<file path="config.mk">
export PLATFORM = ihp-sg13g2
export DESIGN_NAME = gshare_branch_predictor
export DESIGN_NICKNAME = d
export VERILOG_FILES = /design/src/rtl/gshare_branch_predictor.sv
export SDC_FILE = /design/constraint.sdc
export NUM_CORES = 1
export LEC_CHECK = 0
export BUFFER_PORTS_ARGS = -buffer_cell sg13g2_buf_2
export CELL_PAD_IN_SITES_DETAIL_PLACEMENT = 0
export CELL_PAD_IN_SITES_GLOBAL_PLACEMENT = 1
export CORE_ASPECT_RATIO = 0.5
export CORE_UTILIZATION = 54
export CTS_CLUSTER_DIAMETER = 60
export DETAILED_ROUTE_END_ITERATION = 12
export HOLD_SLACK_MARGIN = 0.02
export MAX_ROUTING_LAYER = Metal4
export PLACE_DENSITY_LB_ADDON = 0.1
export SYNTH_ARGS = -nofsm -noshare
export SYNTH_HDL_FRONTEND = slang
export SYNTH_SLANG_ARGS = --single-unit
</file>
<file path="constraint.sdc">
create_clock -name Clock -period 3.6 [get_ports Clock]
set_input_delay 0.72 -clock Clock [delete_from_list [all_inputs] [get_ports Clock]]
set_output_delay 0.72 -clock Clock [all_outputs]
set_load 0.005 [all_outputs]
</file>
<file path="src/rtl/gshare_branch_predictor.sv">
// rtl/gshare_branch_predictor.sv - gshare global-history branch predictor, optional BP_STATS_EN statistics counters
module gshare_branch_predictor #(
    parameter int PC_W       = 32,
    parameter int INDEX_BITS = 6,
    parameter int HIST_BITS  = 4,
    parameter int CTR_BITS   = 2
) (
    input  logic                  Clock,
    input  logic                  Reset_n,
    input  logic                  LookupValid_ID,
    input  logic [PC_W-1:0]       PC_ID,
    output logic                  Prediction,
    output logic                  PredValid,
    output logic [INDEX_BITS-1:0] PredIndex,
    input  logic                  UpdateValid_EX,
    input  logic [INDEX_BITS-1:0] UpdateIndex_EX,
    input  logic                  BranchDecision_EX
`ifdef BP_STATS_EN
    ,
    input  logic                  PredictedTaken_EX,
    output logic [31:0]           LookupCount,
    output logic [31:0]           MispredictCount
`endif
);

    localparam int DEPTH = 1 << INDEX_BITS;
    localparam logic [CTR_BITS-1:0] CTR_MAX  = '1;
    // Weakly-not-taken: all ones shifted right once (01 for 2 bits, 0 for 1 bit).
    localparam logic [CTR_BITS-1:0] CTR_INIT = CTR_MAX >> 1;

    // Illegal configurations are rejected at elaboration.
    if (HIST_BITS < 1 || HIST_BITS > INDEX_BITS) begin : g_bad_hist
        $error("HIST_BITS must be in 1..INDEX_BITS");
    end
    if (CTR_BITS < 1 || CTR_BITS > 4) begin : g_bad_ctr
        $error("CTR_BITS must be in 1..4");
    end
    if (PC_W < INDEX_BITS + 3) begin : g_bad_pc
        $error("PC_W too narrow for INDEX_BITS");
    end

    logic [HIST_BITS-1:0]  ghr;
    logic [HIST_BITS-1:0]  ghr_next;
    logic [CTR_BITS-1:0]   pht [DEPTH];
    logic [INDEX_BITS-1:0] idx;
    logic [CTR_BITS-1:0]   ctr_cur;
    logic [CTR_BITS-1:0]   ctr_next;
    logic                  unused_pc;

    // Only the word-aligned index field of the PC participates in hashing.
    assign unused_pc = ^{PC_ID[PC_W-1:INDEX_BITS+2], PC_ID[1:0]};
    assign idx       = PC_ID[INDEX_BITS+1:2] ^ INDEX_BITS'(ghr);
    assign ctr_cur   = pht[UpdateIndex_EX];

    if (HIST_BITS == 1) begin : g_hist1
        assign ghr_next = BranchDecision_EX;
    end else begin : g_histn
        assign ghr_next = {ghr[HIST_BITS-2:0], BranchDecision_EX};
    end

    // Saturating counter step toward the resolved direction, no wrap-around.
    always_comb begin
        ctr_next = ctr_cur;
        if (BranchDecision_EX) begin
            if (ctr_cur != CTR_MAX) ctr_next = ctr_cur + 1'b1;
        end else begin
            if (ctr_cur != '0) ctr_next = ctr_cur - 1'b1;
        end
    end

    // Pattern table: reads below see pre-edge contents, so same-index lookups get the old counter.
    always_ff @(posedge Clock or negedge Reset_n) begin
        if (!Reset_n) begin
            for (int i = 0; i < DEPTH; i++) pht[i] <= CTR_INIT;
        end else if (UpdateValid_EX) begin
            pht[UpdateIndex_EX] <= ctr_next;
        end
    end

    // Global history only advances on resolved branches.
    always_ff @(posedge Clock or negedge Reset_n) begin
        if (!Reset_n) begin
            ghr <= '0;
        end else if (UpdateValid_EX) begin
            ghr <= ghr_next;
        end
    end

    // Registered lookup result; index and prediction hold when no lookup is issued.
    always_ff @(posedge Clock or negedge Reset_n) begin
        if (!Reset_n) begin
            Prediction <= 1'b0;
            PredValid  <= 1'b0;
            PredIndex  <= '0;
        end else begin
            PredValid <= LookupValid_ID;
            if (LookupValid_ID) begin
                PredIndex  <= idx;
                Prediction <= pht[idx][CTR_BITS-1];
            end
        end
    end

`ifdef BP_STATS_EN
    // Free-running lookup and misprediction counters, wrapping modulo 2^32.
    always_ff @(posedge Clock or negedge Reset_n) begin
        if (!Reset_n) begin
            LookupCount     <= '0;
            MispredictCount <= '0;
        end else begin
            if (LookupValid_ID) LookupCount <= LookupCount + 32'd1;
            if (UpdateValid_EX && (PredictedTaken_EX != BranchDecision_EX))
                MispredictCount <= MispredictCount + 32'd1;
        end
    end
`endif

endmodule

</file>
# Word-level counts from Yosys, hierarchy flattened
# Index checks and enable logic that the tools add are counted.
# classes
order_cmp,3
multipliers,0
eq_ne,1
reduce_logical,2
muxes,12
shifts,0
bitwise,3
n_addsub,2
div_mod_pow,0
# op_table
operator,count
$bwmux 128,1
$bmux 2 s6,2
$mux 2,8
$ge 7x7->1 const B,2
$not 6->7,2
$demux 2 s6,1
$lt 7x1->1 const B,1
$xor 6x4->6,1
$add 2x1->2 const B,1
$ne 2x2->1 const B,1
$reduce_bool 2->1,1
$sub 2x1->2 const B,1
$logic_and 1x1->1,1
# word_totals
rom_bits,0
latch_bits,0
output_inout_bits,8
mem_count,0
input_bits,43
ff_bits,140
ramBits,0

# Depth between registers and ports, before layout
# Gate-level depths: netlist (run 1).
# depth
word_depth,8
mapped_depth,13

# Worst setup path after synthesis (run 1)
# No wires, ideal clock.
# synth_timing
path_type,input to register
from,in UpdateIndex_EX[0]
to,reg pht[115] in the netlist's numbering
required_time_ps,3477
n_path_buf,5
stages,11
arrival_ps,1949
setup_slack_ps,1529
setup_ps,123
cell_sequence,buf_16 buf_4 mux4_1 a22oi_1 nand3_1 or4_1 buf_4 a21oi_2 buf_8 buf_8 o21ai_1
# synth_via
elab_chain_cells,8
word_cells_on_any_way,17
classes_between,add/sub (2); order compare (2); eq/ne (1); mux (9); bitwise (1); reduce/logical (2)
# synth_rtl
element,line,source
from (decl),16,"input logic [INDEX_BITS-1:0] UpdateIndex_EX,"
$not 6->7 (implied by the code) (*),"53, 76",
$bmux 2 s6,53,assign ctr_cur = pht[UpdateIndex_EX];
$mux 2 (implied by the code) (2 in series),53,
"$sub 2x1->2, or another cell as far along",67,if (ctr_cur != '0) ctr_next = ctr_cur - 1'b1;
"$mux 2, on equally long branches","67, 65",
$mux 2,64,if (BranchDecision_EX) begin
$bwmux 128 (*),76,pht[UpdateIndex_EX] <= ctr_next;
"to (signal, indexed assignment)",76,
to (decl),44,logic [CTR_BITS-1:0] pht [DEPTH];
# Mark *: on every way between the ends. The rest lies on a longest branch, timed or not. The select of a mux whose other input is x is not followed.
# A chain may end at the register's enable or synchronous reset.

# Worst setup path in the final report (run 1)
# layout_timing
from,in UpdateIndex_EX[0]
to,reg pht[19] in the netlist's numbering
# Same word-level chain as after synthesis.

==> impl_results.md, run 1 <==
* Status: complete, but fails checks
* Failing checks: max-fanout violations
* Crit Path Category: primary input to register
* Compound-gate portion of the synthesized area at between 20% and 30%
* XOR/XNOR Fraction of Synth Area at less than 1%
* First-pass DRT Iterations at 5
* Die X at approximately 270 microns
* CP endpoint kind: register
* Net count, final at 1123
* Worst skew pair latency at between 300 and 400 ps
* Final worst path period share at between 70 and 80%
* Antenna viol nets, final at 0
* Switch Pwr at 1.09 mW
* Worst IR Drop VDD at around 0.0041 V
* Via count at 7692
* Share of power burned in registers at 49.4%
* IO Pins at 51
* H-tree Lvls at 5
* Reg clk slew, reported paths at ~20 ps
* Pre-CTS setup slack at 504 ps
* Max_slew headroom at between 70% and 80%
* Largest net degree at the start of global routing at 17
* Synth warn at 1
* Cell taking the most area after synthesis: dfrbpq_1
* Port Buffers at 24
* FF/Latch Area at 6860 sq um
* Tapcells at 0
* Global-route wire length before repair at approximately 55 mm
* Diode count at 0
* Layout area overhead at 12.1%
* Num rows at 31
* Hold Path Depth at 2
* Final Cell Area at approximately 17000 sq um
* Power per cell area at 293 nW/um^2
* CP arrival at slightly below 3000 ps
* Total GRT Usage at around 15%
* GRT overflow at 0
* Yosys top cell area share at ~44%
* Via density per instance at between 7 and 8
* Min-Delay Path Class: register to register
* Simple-gate area share of the yosys netlist at about 10%
* # fillers at between 1000 and 1500
* Synthesized Nets at just under 1000
* Post-synthesis sequential area ratio at between 40% and 50%
* CP Launch Type: primary input
* Worst path max stage delay at approximately 260 ps
* Mapped Avg Cell Area at approximately 16 sq um
* Die area at about 43000 sq um
* Area contributors post-synth: dfrbpq_1, o21ai_1, mux2_1
* Switching share of power at roughly a fifth
* Clk_skew at 7.73 ps
* Post-place instance area at around 16000 sq um
* Netlist cell types at 33
* Final hold violations at 0
* RSZ-0062 raised after global routing: no
* Max Root-Sink Buffers at 3
* FMAX at 0.366 GHz
* Die H at about 150 microns
* Crit-path slowest cell: or4_1
* Required @ worst endpoint at between 3000 and 4000 ps
* Leak at 783 nW
* Worst Tran Pin Value at ~600 ps
* Root buffer cell: buf_8
* Initial DRC Count at ~380
* Mux cell area share after synthesis at roughly an eighth
* Residual DRC at 0
* Internal power at about 4 mW
* Logic pwr share at between 10% and 20%
* Largest family of logic cells by synthesized area: compound AO/OA/AOI/OAI gates
* Hold-fix buffers, CTS at 0
* Yosys reg bits at 140
* # resized after CTS at 0
* Area of the multi-input gates at around 7400 sq um
* Worst R2R Path Depth at 9
* Worst-path cell chain: buf_2 > buf_2 > buf_1 > buf_1 > mux2_1 > a22oi_1 > a21o_1 > nand3_1 > or4_1 > a21oi_2 > buf_8 > buf_1 > o21ai_1
* Clock share of power at between 30% and 40%
* Final setup vio count at 0
* Gate Count Post-Synth at 946
* Postcts setup bufs at 0
* Vias in the first global route at 7883
* MaxCap Viol Count at 0
* TritonCTS clock tree: done
* Core ar. at roughly 28000 sq um
* Initial antenna violation count at 0
* CTS Buf Count at 49
* CP max FO at 8
* Drt wl/cell at 32.8 microns
* Setup_tns at 0 ps
* Final min period at ~2700 ps
* HPWL Detailed at about 27 mm
* Max-fanout violation count at 1
* GP Congestion at between 0.6 and 0.7
* Post-Syn Area at 15500 sq um
* Clock sink total at 140
* Crit path top cell by count: buf_1
* Share of layout cells above drive strength 1 at 9.36%
* WL final at 35.7 mm
* Initial core utilization at between 50% and 60%
* Setup WS post-layout at 867 ps
* Final-report max-slew violation count at 0
==> worst max-delay path: cells and delay by family <==
| kind | cells | cell delay [ps] |
|---|---|---|
| AO/OA/AOI/OAI | 4 | 580 |
| AND/OR/NAND/NOR | 2 | 400 |
| multiplexers | 1 | 180 |
| buffers and inverters | 6 | 1080 |
==> state kept, by name, summed over array words and instances, names as in the netlist <==
register    flops
ghr             4
Prediction      1
pht           128
PredIndex       6
PredValid       1
==> placed cells by master, fill, tap and decap left out, types with 3 or more instances in the layout <==
cell	synthesis	routed
mux2_1	57	57
inv_1	4	16
nand3b_1	12	12
nor4_1	3	3
dfrbpq_1	140	140
buf_2	11	40
nand2_1	30	30
a21oi_1	15	15
nand3_1	9	9
a21o_1	3	3
or2_1	4	4
buf_8	11	34
mux4_1	22	22
nand2b_1	4	4
buf_1	65	145
nor3_1	3	3
xor2_1	3	3
buf_16	2	16
a21oi_2	4	4
and3_1	3	3
and2_1	10	10
nor2b_1	11	11
xnor2_1	4	4
nand4_1	6	6
buf_4	19	5
nor2_1	86	86
o21ai_1	378	378
a22oi_1	20	20
==> per-layer routing <==
| metal | global-route usage, % | vias to the layer above | wire length, microns | share of wire (%) |
|---|---|---|---|---|
| Metal1 | - | 3824 | - | - |
| Metal4 | 0.333 | 0 | 1220 | 3.4 |
| Metal3 | 20.4 | 221 | 18500 | 52 |
| Metal5 | - | - | 0 | 0 |
| Metal2 | 23.7 | 3647 | 16000 | 45 |
==> cells by family after synthesis <==
| group | after synthesis |
|---|---|
| compound gates | 422 |
| xor+xnor | 7 |
| buf+inv | 114 |
| flops | 140 |
| mux | 79 |
| simple gates | 184 |
==> final timing paths <==
kind	startpoint	to	slack, ps
min in group asynchronous	Reset_n	pht[33]	620
setup reg to reg	ghr[2]	Prediction	1470
hold / removal	pht[50]	pht[50]	290
max in group asynchronous	Reset_n	pht[99]	2070
hold reg to reg	pht[50]	pht[50]	290
setup / recovery	UpdateIndex_EX[0]	pht[19]	870
==> power groups by stage <==
stage          clock network [mW]  logic, mW  registers, mW
2_1_floorplan                   0      0.487           2.50
3_3_place_gp                    0      0.649           2.53
3_5_place_dp                    0      0.661           2.54
4_1_cts                      1.91      0.664           2.52
5_1_grt                      2.00      0.732           2.54
6_report                     1.91      0.673           2.52
==> metrics by stage <==
stage | util [%] | hold slack, ps | cells | power, mW
final | 62.0 | 293 | 1090 | 5.11
after global routing | 62.0 | 309 | 1090 | 5.27
after CTS | 62.0 | 287 | 1090 | 5.10
after detailed placement | 56.4 | 279 | 1029 | 3.20
after global placement | 56.4 | 272 | 1029 | 3.18
after floorplan | - | 262 | 946 | 2.99
==> cells in the mapped netlist <==
master	instances
nor2b_1	11
buf_8	11
buf_16	2
nand4_1	6
nand3_1	9
or3_1	1
a221oi_1	2
a21o_1	3
buf_2	11
a22oi_1	20
dfrbpq_1	140
nor2_1	86
nand3b_1	12
inv_2	2
nor4_2	1
a21oi_2	4
nand2_1	30
xor2_1	3
and3_1	3
a21oi_1	15
buf_4	19
nand2b_1	4
mux4_1	22
xnor2_1	4
or4_1	1
and2_1	10
mux2_1	57
or2_1	4
inv_1	4
buf_1	65
nor4_1	3
o21ai_1	378
nor3_1	3
==> final cells by class <==
| type | count | area share [%] |
|---|---|---|
| clock inverters | 12 | 0.375 |
| repair buffers | 191 | 8.68 |
| clock buffers | 49 | 8.64 |
| inverters | 6 | 0.208 |
| multi-input cells | 692 | 42.7 |
| flip-flops and latches | 140 | 39.4 |
No activity file was read; power rests on OpenSTA's default activity.
==> inputs of run 2 (changes only) <==
--- a/config.mk
+++ b/config.mk
@@ -9,7 +9,7 @@
 export CELL_PAD_IN_SITES_DETAIL_PLACEMENT = 0
 export CELL_PAD_IN_SITES_GLOBAL_PLACEMENT = 1
 export CORE_ASPECT_RATIO = 0.5
-export CORE_UTILIZATION = 54
+export CORE_UTILIZATION = 45
 export CTS_CLUSTER_DIAMETER = 60
 export DETAILED_ROUTE_END_ITERATION = 12
 export HOLD_SLACK_MARGIN = 0.02
==> constraint.sdc (replaced) <==
create_clock -name Clock -period 2.4 [get_ports Clock]
set_input_delay 0.48 -clock Clock [delete_from_list [all_inputs] [get_ports Clock]]
set_output_delay 0.48 -clock Clock [all_outputs]
set_load 0.005 [all_outputs]
==> run 2 against run 1 <==
Compared with the run above: the run still ends with max-fanout violations unresolved; clock power is 51% higher; cell count is 4.1% higher; worst setup slack worse by 540 ps; via count is 1.4% higher; combinational power is 65% higher; flip-flop and latch count stayed put; sequential share of layout area is 1.4 points lower.
==> impl_results.md, run 2 (same netlist as run 1, synthesis figures left out) <==
* Tapcells at 0
* Diode count at 0
* Worst IR Drop VDD at ~0.0082 V
* WL final at 39.5 mm
* Min-Delay Path Class: primary input to register
* Worst Tran Pin Value at approximately 400 ps
* CP arrival at roughly 2300 ps
* Die area at 49500 sq um
* Required @ worst endpoint at around 2700 ps
* Drt wl/cell at roughly 35 microns
* Commonest non-fill, non-tap cell in the layout: o21ai_1
* Final worst path period share at 86.2%
* Max_slew headroom at 84.0%
* Total chip power at a little under 8 mW
* Clk_skew at between 7 and 8 ps
* Max-fanout violation count at 1
* DR WL Metal3 at approximately 21 mm
* DR WL Metal4 at ~540 microns
* Status: complete, but fails checks
* Worst skew pair latency at 370 ps
* Clock sink total at 140
* Residual DRC at 0
* Initial core utilization at between 40% and 50%
* Leak at about 1100 nW
* Total GRT Usage at roughly 15%
* FMAX at between 0.4 and 0.5 GHz
* FF/Latch Area at 6860 sq um
* Max Root-Sink Buffers at 3
* Power per cell area at approximately 430 nW/um^2
* Biggest register: pht
* Layout area overhead at 16.3%
* # resized after CTS at 0
* Reg clk slew, reported paths at 20 ps
* GRT overflow at 0
* Most frequent cells in the layout: o21ai_1, buf_1, dfrbpq_1
* Biggest regs: pht x128, PredIndex x6, ghr x4
* HPWL Detailed at just over 30 mm
* RSZ-0062 raised after global routing: no
* Largest register FFs at 128
* Crit Path Category: primary input to register
* Final min period at slightly above 2000 ps
* CP max FO at 8
* Fin util at ~54%
* Postcts setup bufs at 0
* Via density per instance at ~6.9
* Area of the multi-input gates at around 7400 sq um
* Core ar. at about 34000 sq um
* Die H at ~170 microns
* Antenna viol nets, final at 0
* H-tree Lvls at 5
* GP Congestion at approximately 0.6
* Initial DRC Count at approximately 450
* Final-report max-slew violation count at 0
* Largest net degree at the start of global routing at 17
* Failing checks: max-fanout violations
* Share of layout cells above drive strength 1 at between 10% and 20%
* Vias in the first global route at roughly 8400
* Num rows at 34
* MaxCap Viol Count at 0
* Wl on Metal2 at about 18 mm
* Global-route wire length before repair at 60.1 mm
* TritonCTS clock tree: done
* Hold-fix buffers, CTS at 0
* CP Launch Type: primary input
* # fillers at around 1900
* Port Buffers at 24
* Fin Hold WS at roughly 250 ps
* First-pass DRT Iterations at 4
* Setup_tns at 0 ps
* IO Pins at between 50 and 60
* Net count, final at 1168
* Final hold violations at 0
* Initial antenna violation count at 0
* Via count at roughly 7800
* Final setup vio count at 0
* CP endpoint kind: register
* Die X at about 300 microns
* Root buffer cell: buf_8
* CTS Buf Count at 49
==> run 2: changes by cell type in the layout (fill, tap and decap cells not counted) <==
cell and delta:
buf_2 +16, buf_8 +14, buf_1 +10, buf_4 +4
buf_16 +1
==> run 2: critical path, cell delays in order <==
cell      delay [ps]
buf_2            140
buf_4            160
buf_2            130
or3_1            100
a21oi_1           60
a221oi_1         190
a21o_1           180
nand4_1          180
buf_2            160
a21oi_2          130
buf_2            190
buf_8            120
o21ai_1           70
==> run 2: metrics by stage <==
stage	setup slack, ps	instances	area [sq um]
floorplan	569	946	15500
global placement	-2.57	1074	16500
detailed placement	-13.3	1074	16500
CTS	369	1135	18100
global route	226	1135	18100
finish	330	1135	18100
==> run 2: power breakdown <==
part / switching, mW / total, mW / internal, mW
Sequential: 0.159 / 3.79 / 3.63
Combinational: 0.620 / 1.11 / 0.490
Clock: 0.902 / 2.89 / 1.99
Total: 1.68 / 7.80 / 6.11
==> run 2: final timing paths <==
path / from / end / slack [ps] / cells after the start
max reg2reg: pht[98] / pht[44] / 640 / 10
max: UpdateIndex_EX[0] / pht[44] / 330 / 13
min: LookupValid_ID / PredValid / 250 / 1
min in group asynchronous: Reset_n / pht[57] / 530 / 2
min reg2reg: pht[126] / pht[126] / 290 / 2
max in group asynchronous: Reset_n / pht[92] / 1400 / 4
==> run 2: cell type report <==
class,instances,area share (%)
sequential,140,38.0
clock buffer,49,8.33
timing repair buffer,236,12.0
clock inverter,12,0.362
inverter,6,0.201
multi-input combinational,692,41.2
==> run 2: layer usage <==
layer / up-vias / track usage [%] / share of wire [%]
Metal2: 3749 / 21.2 / 45
Metal4: 0 / 0.0521 / 1.4
Metal1: 3925 / - / -
Metal3: 122 / 20.7 / 54
Metal5: - / - / 0
==> inputs of run 3 (changes only) <==
--- a/config.mk
+++ b/config.mk
@@ -5,6 +5,7 @@
 export SDC_FILE = /design/constraint.sdc
 export NUM_CORES = 1
 export LEC_CHECK = 0
+export ABC_CLOCK_PERIOD_IN_PS = 2400
 export BUFFER_PORTS_ARGS = -buffer_cell sg13g2_buf_2
 export CELL_PAD_IN_SITES_DETAIL_PLACEMENT = 0
 export CELL_PAD_IN_SITES_GLOBAL_PLACEMENT = 1
==> constraint.sdc (replaced) <==
create_clock -name Clock -period 2.4 [get_ports Clock]
set_input_delay 0.12 -clock Clock [delete_from_list [all_inputs] [get_ports Clock]]
set_output_delay 0.12 -clock Clock [all_outputs]
set_load 0.005 [all_outputs]
==> run 3 against run 2 <==
Compared with the run above: the run still ends with max-fanout violations unresolved; non-clock buffer count down 21; via count down 0.45%; total power down 0.86%; flip-flop and latch count unchanged; wire length down 2.3%; critical path type unchanged.
==> impl_results.md, run 3 (same netlist as run 1, synthesis figures left out) <==
* Num rows at 34
* Biggest register: pht
* Leak at about 1100 nW
* Final worst path period share at 79.2%
* R2r setup slk at roughly 540 ps
* HPWL Detailed at ~30 mm
* Total GRT Usage at between 10% and 20%
* Root buffer cell: buf_8
* Worst Tran Pin Value at about 520 ps
* Initial antenna violation count at 0
* IO Pins at 51
* Via density per instance at around 7.0
* Most frequent cells in the layout: o21ai_1, buf_1, dfrbpq_1
* Die H at ~170 microns
* Status: complete, but fails checks
* Clock sink total at 140
* Share of layout cells above drive strength 1 at ~10%
* Via count at between 7000 and 8000
* MaxCap Viol Count at 0
* Final min period at about 1900 ps
* Worst skew pair latency at ~380 ps
* Fin Hold WS at around 48 ps
* Diode count at 0
* CP max FO at 8
* Largest net degree at the start of global routing at 17
* FMAX at around 0.53 GHz
* Required @ worst endpoint at ~2600 ps
* Residual DRC at 0
* Reg clk slew, reported paths at around 30 ps
* Biggest regs: pht x128, PredIndex x6, ghr x4
* Global-route wire length before repair at 59.2 mm
* Core ar. at 33700 sq um
* CP Launch Type: primary input
* TritonCTS clock tree: done
* Worst Hold Endpoint: pht[73]
* Layout area overhead at 13.9%
* Final hold violations at 0
* Net count, final at 1147
* Initial core utilization at a little under half
* Tapcells at 0
* Worst R2R Path Depth at 9
* Die area at 49500 sq um
* Port Buffers at 24
* Setup WS post-layout at 499 ps
* Drt wl/cell at around 35 microns
* WL final at between 30 and 40 mm
* CTS Buf Count at between 40 and 50
* Antenna viol nets, final at 0
* Die X at just under 300 microns
* Largest register FFs at around 130
* H-tree Lvls at 5
* RR Startpoint: pht[121]
* Hold Path Depth at 3
* Vias in the first global route at just over 8000
* Total chip power at a little under 8 mW
* Final setup vio count at 0
* CP arrival at roughly 2100 ps
* First-pass DRT Iterations at 5
* Pre-CTS setup slack at around 210 ps
* # resized after CTS at 0
* RSZ-0062 raised after global routing: no
* Crit Path Category: primary input to register
* Power per cell area at roughly 440 nW/um^2
* Hold Startpoint: BranchDecision_EX
* Max Root-Sink Buffers at 3
* Final-report max-slew violation count at 0
* GP Congestion at approximately 0.63
* Worst IR Drop VDD at roughly 0.0078 V
* Failing checks: max-fanout violations
* CP endpoint kind: register
* Max_slew headroom at between 70% and 80%
* Setup_tns at 0 ps
* Clk_skew at between 10 and 15 ps
* GRT overflow at 0
* Commonest non-fill, non-tap cell in the layout: o21ai_1
* Min-Delay Path Class: primary input to register
* Max-fanout violation count at 1
* Initial DRC Count at 394
* Critical R2R Capture: pht[12]
==> run 3: changes by cell type in the layout (fill, tap and decap cells not counted), sizes merged <==
cell / before / now
buf: 285 / 259
dlygate4sd3: 0 / 5
==> run 3: through the flow <==
| stage | util (%) | area (sq um) | instances |
|---|---|---|---|
| after floorplan | - | 15500 | 946 |
| after global placement | 47.6 | 16000 | 1048 |
| after detailed placement | 47.6 | 16000 | 1048 |
| after CTS | 52.5 | 17700 | 1114 |
| after global routing | 52.5 | 17700 | 1114 |
| final | 52.5 | 17700 | 1114 |
==> run 3: worst max-delay path: stages <==
cell and delay, ps:
buf_2 110, buf_1 220, buf_1 210, mux2_1 200
mux2_1 170, a221oi_1 160, nor2_1 80, nor4_2 290
a21oi_2 90, buf_2 190, buf_2 160, o21ai_1 120
==> run 3: final cells by class <==
type / instances / area, sq um
inverters: 6 / 36.3
multi-input cells: 692 / 7430
fillers: 1914 / 16000
flip-flops and latches: 140 / 6860
clock buffers: 49 / 1500
clock inverters: 12 / 65.3
repair buffers: 215 / 1790
==> run 3: how the worst max path moves through the flow <==
stage / start / endpoint / slack [ps] / cells past startpoint
3_5_place_dp: UpdateIndex_EX[0] / pht[54] / 210 / 12
2_1_floorplan: UpdateIndex_EX[0] / pht[115] / 930 / 11
4_1_cts: ghr[2] / Prediction / 570 / 9
5_1_grt: UpdateIndex_EX[0] / pht[12] / 390 / 14
3_3_place_gp: UpdateIndex_EX[0] / pht[58] / 230 / 11
6_report: UpdateIndex_EX[0] / pht[12] / 500 / 12
==> run 3: metal layers <==
layer	vias up	GRT usage (%)	routed length, microns
Metal5	-	-	0
Metal4	0	0.0521	791
Metal3	156	19.5	20400
Metal2	3732	21.5	17400
Metal1	3873	-	-
==> run 3: repair_timing <==
item | CTS | global route
hold buffers | 5 | 0
setup buffers | 0 | 0
hold endpoints to repair | 7 | 0
==> run 3: power by group <==
group | switching (mW) | internal (mW)
logic | 0.615 | 0.435
registers | 0.158 | 3.63
clock network | 0.896 | 1.99
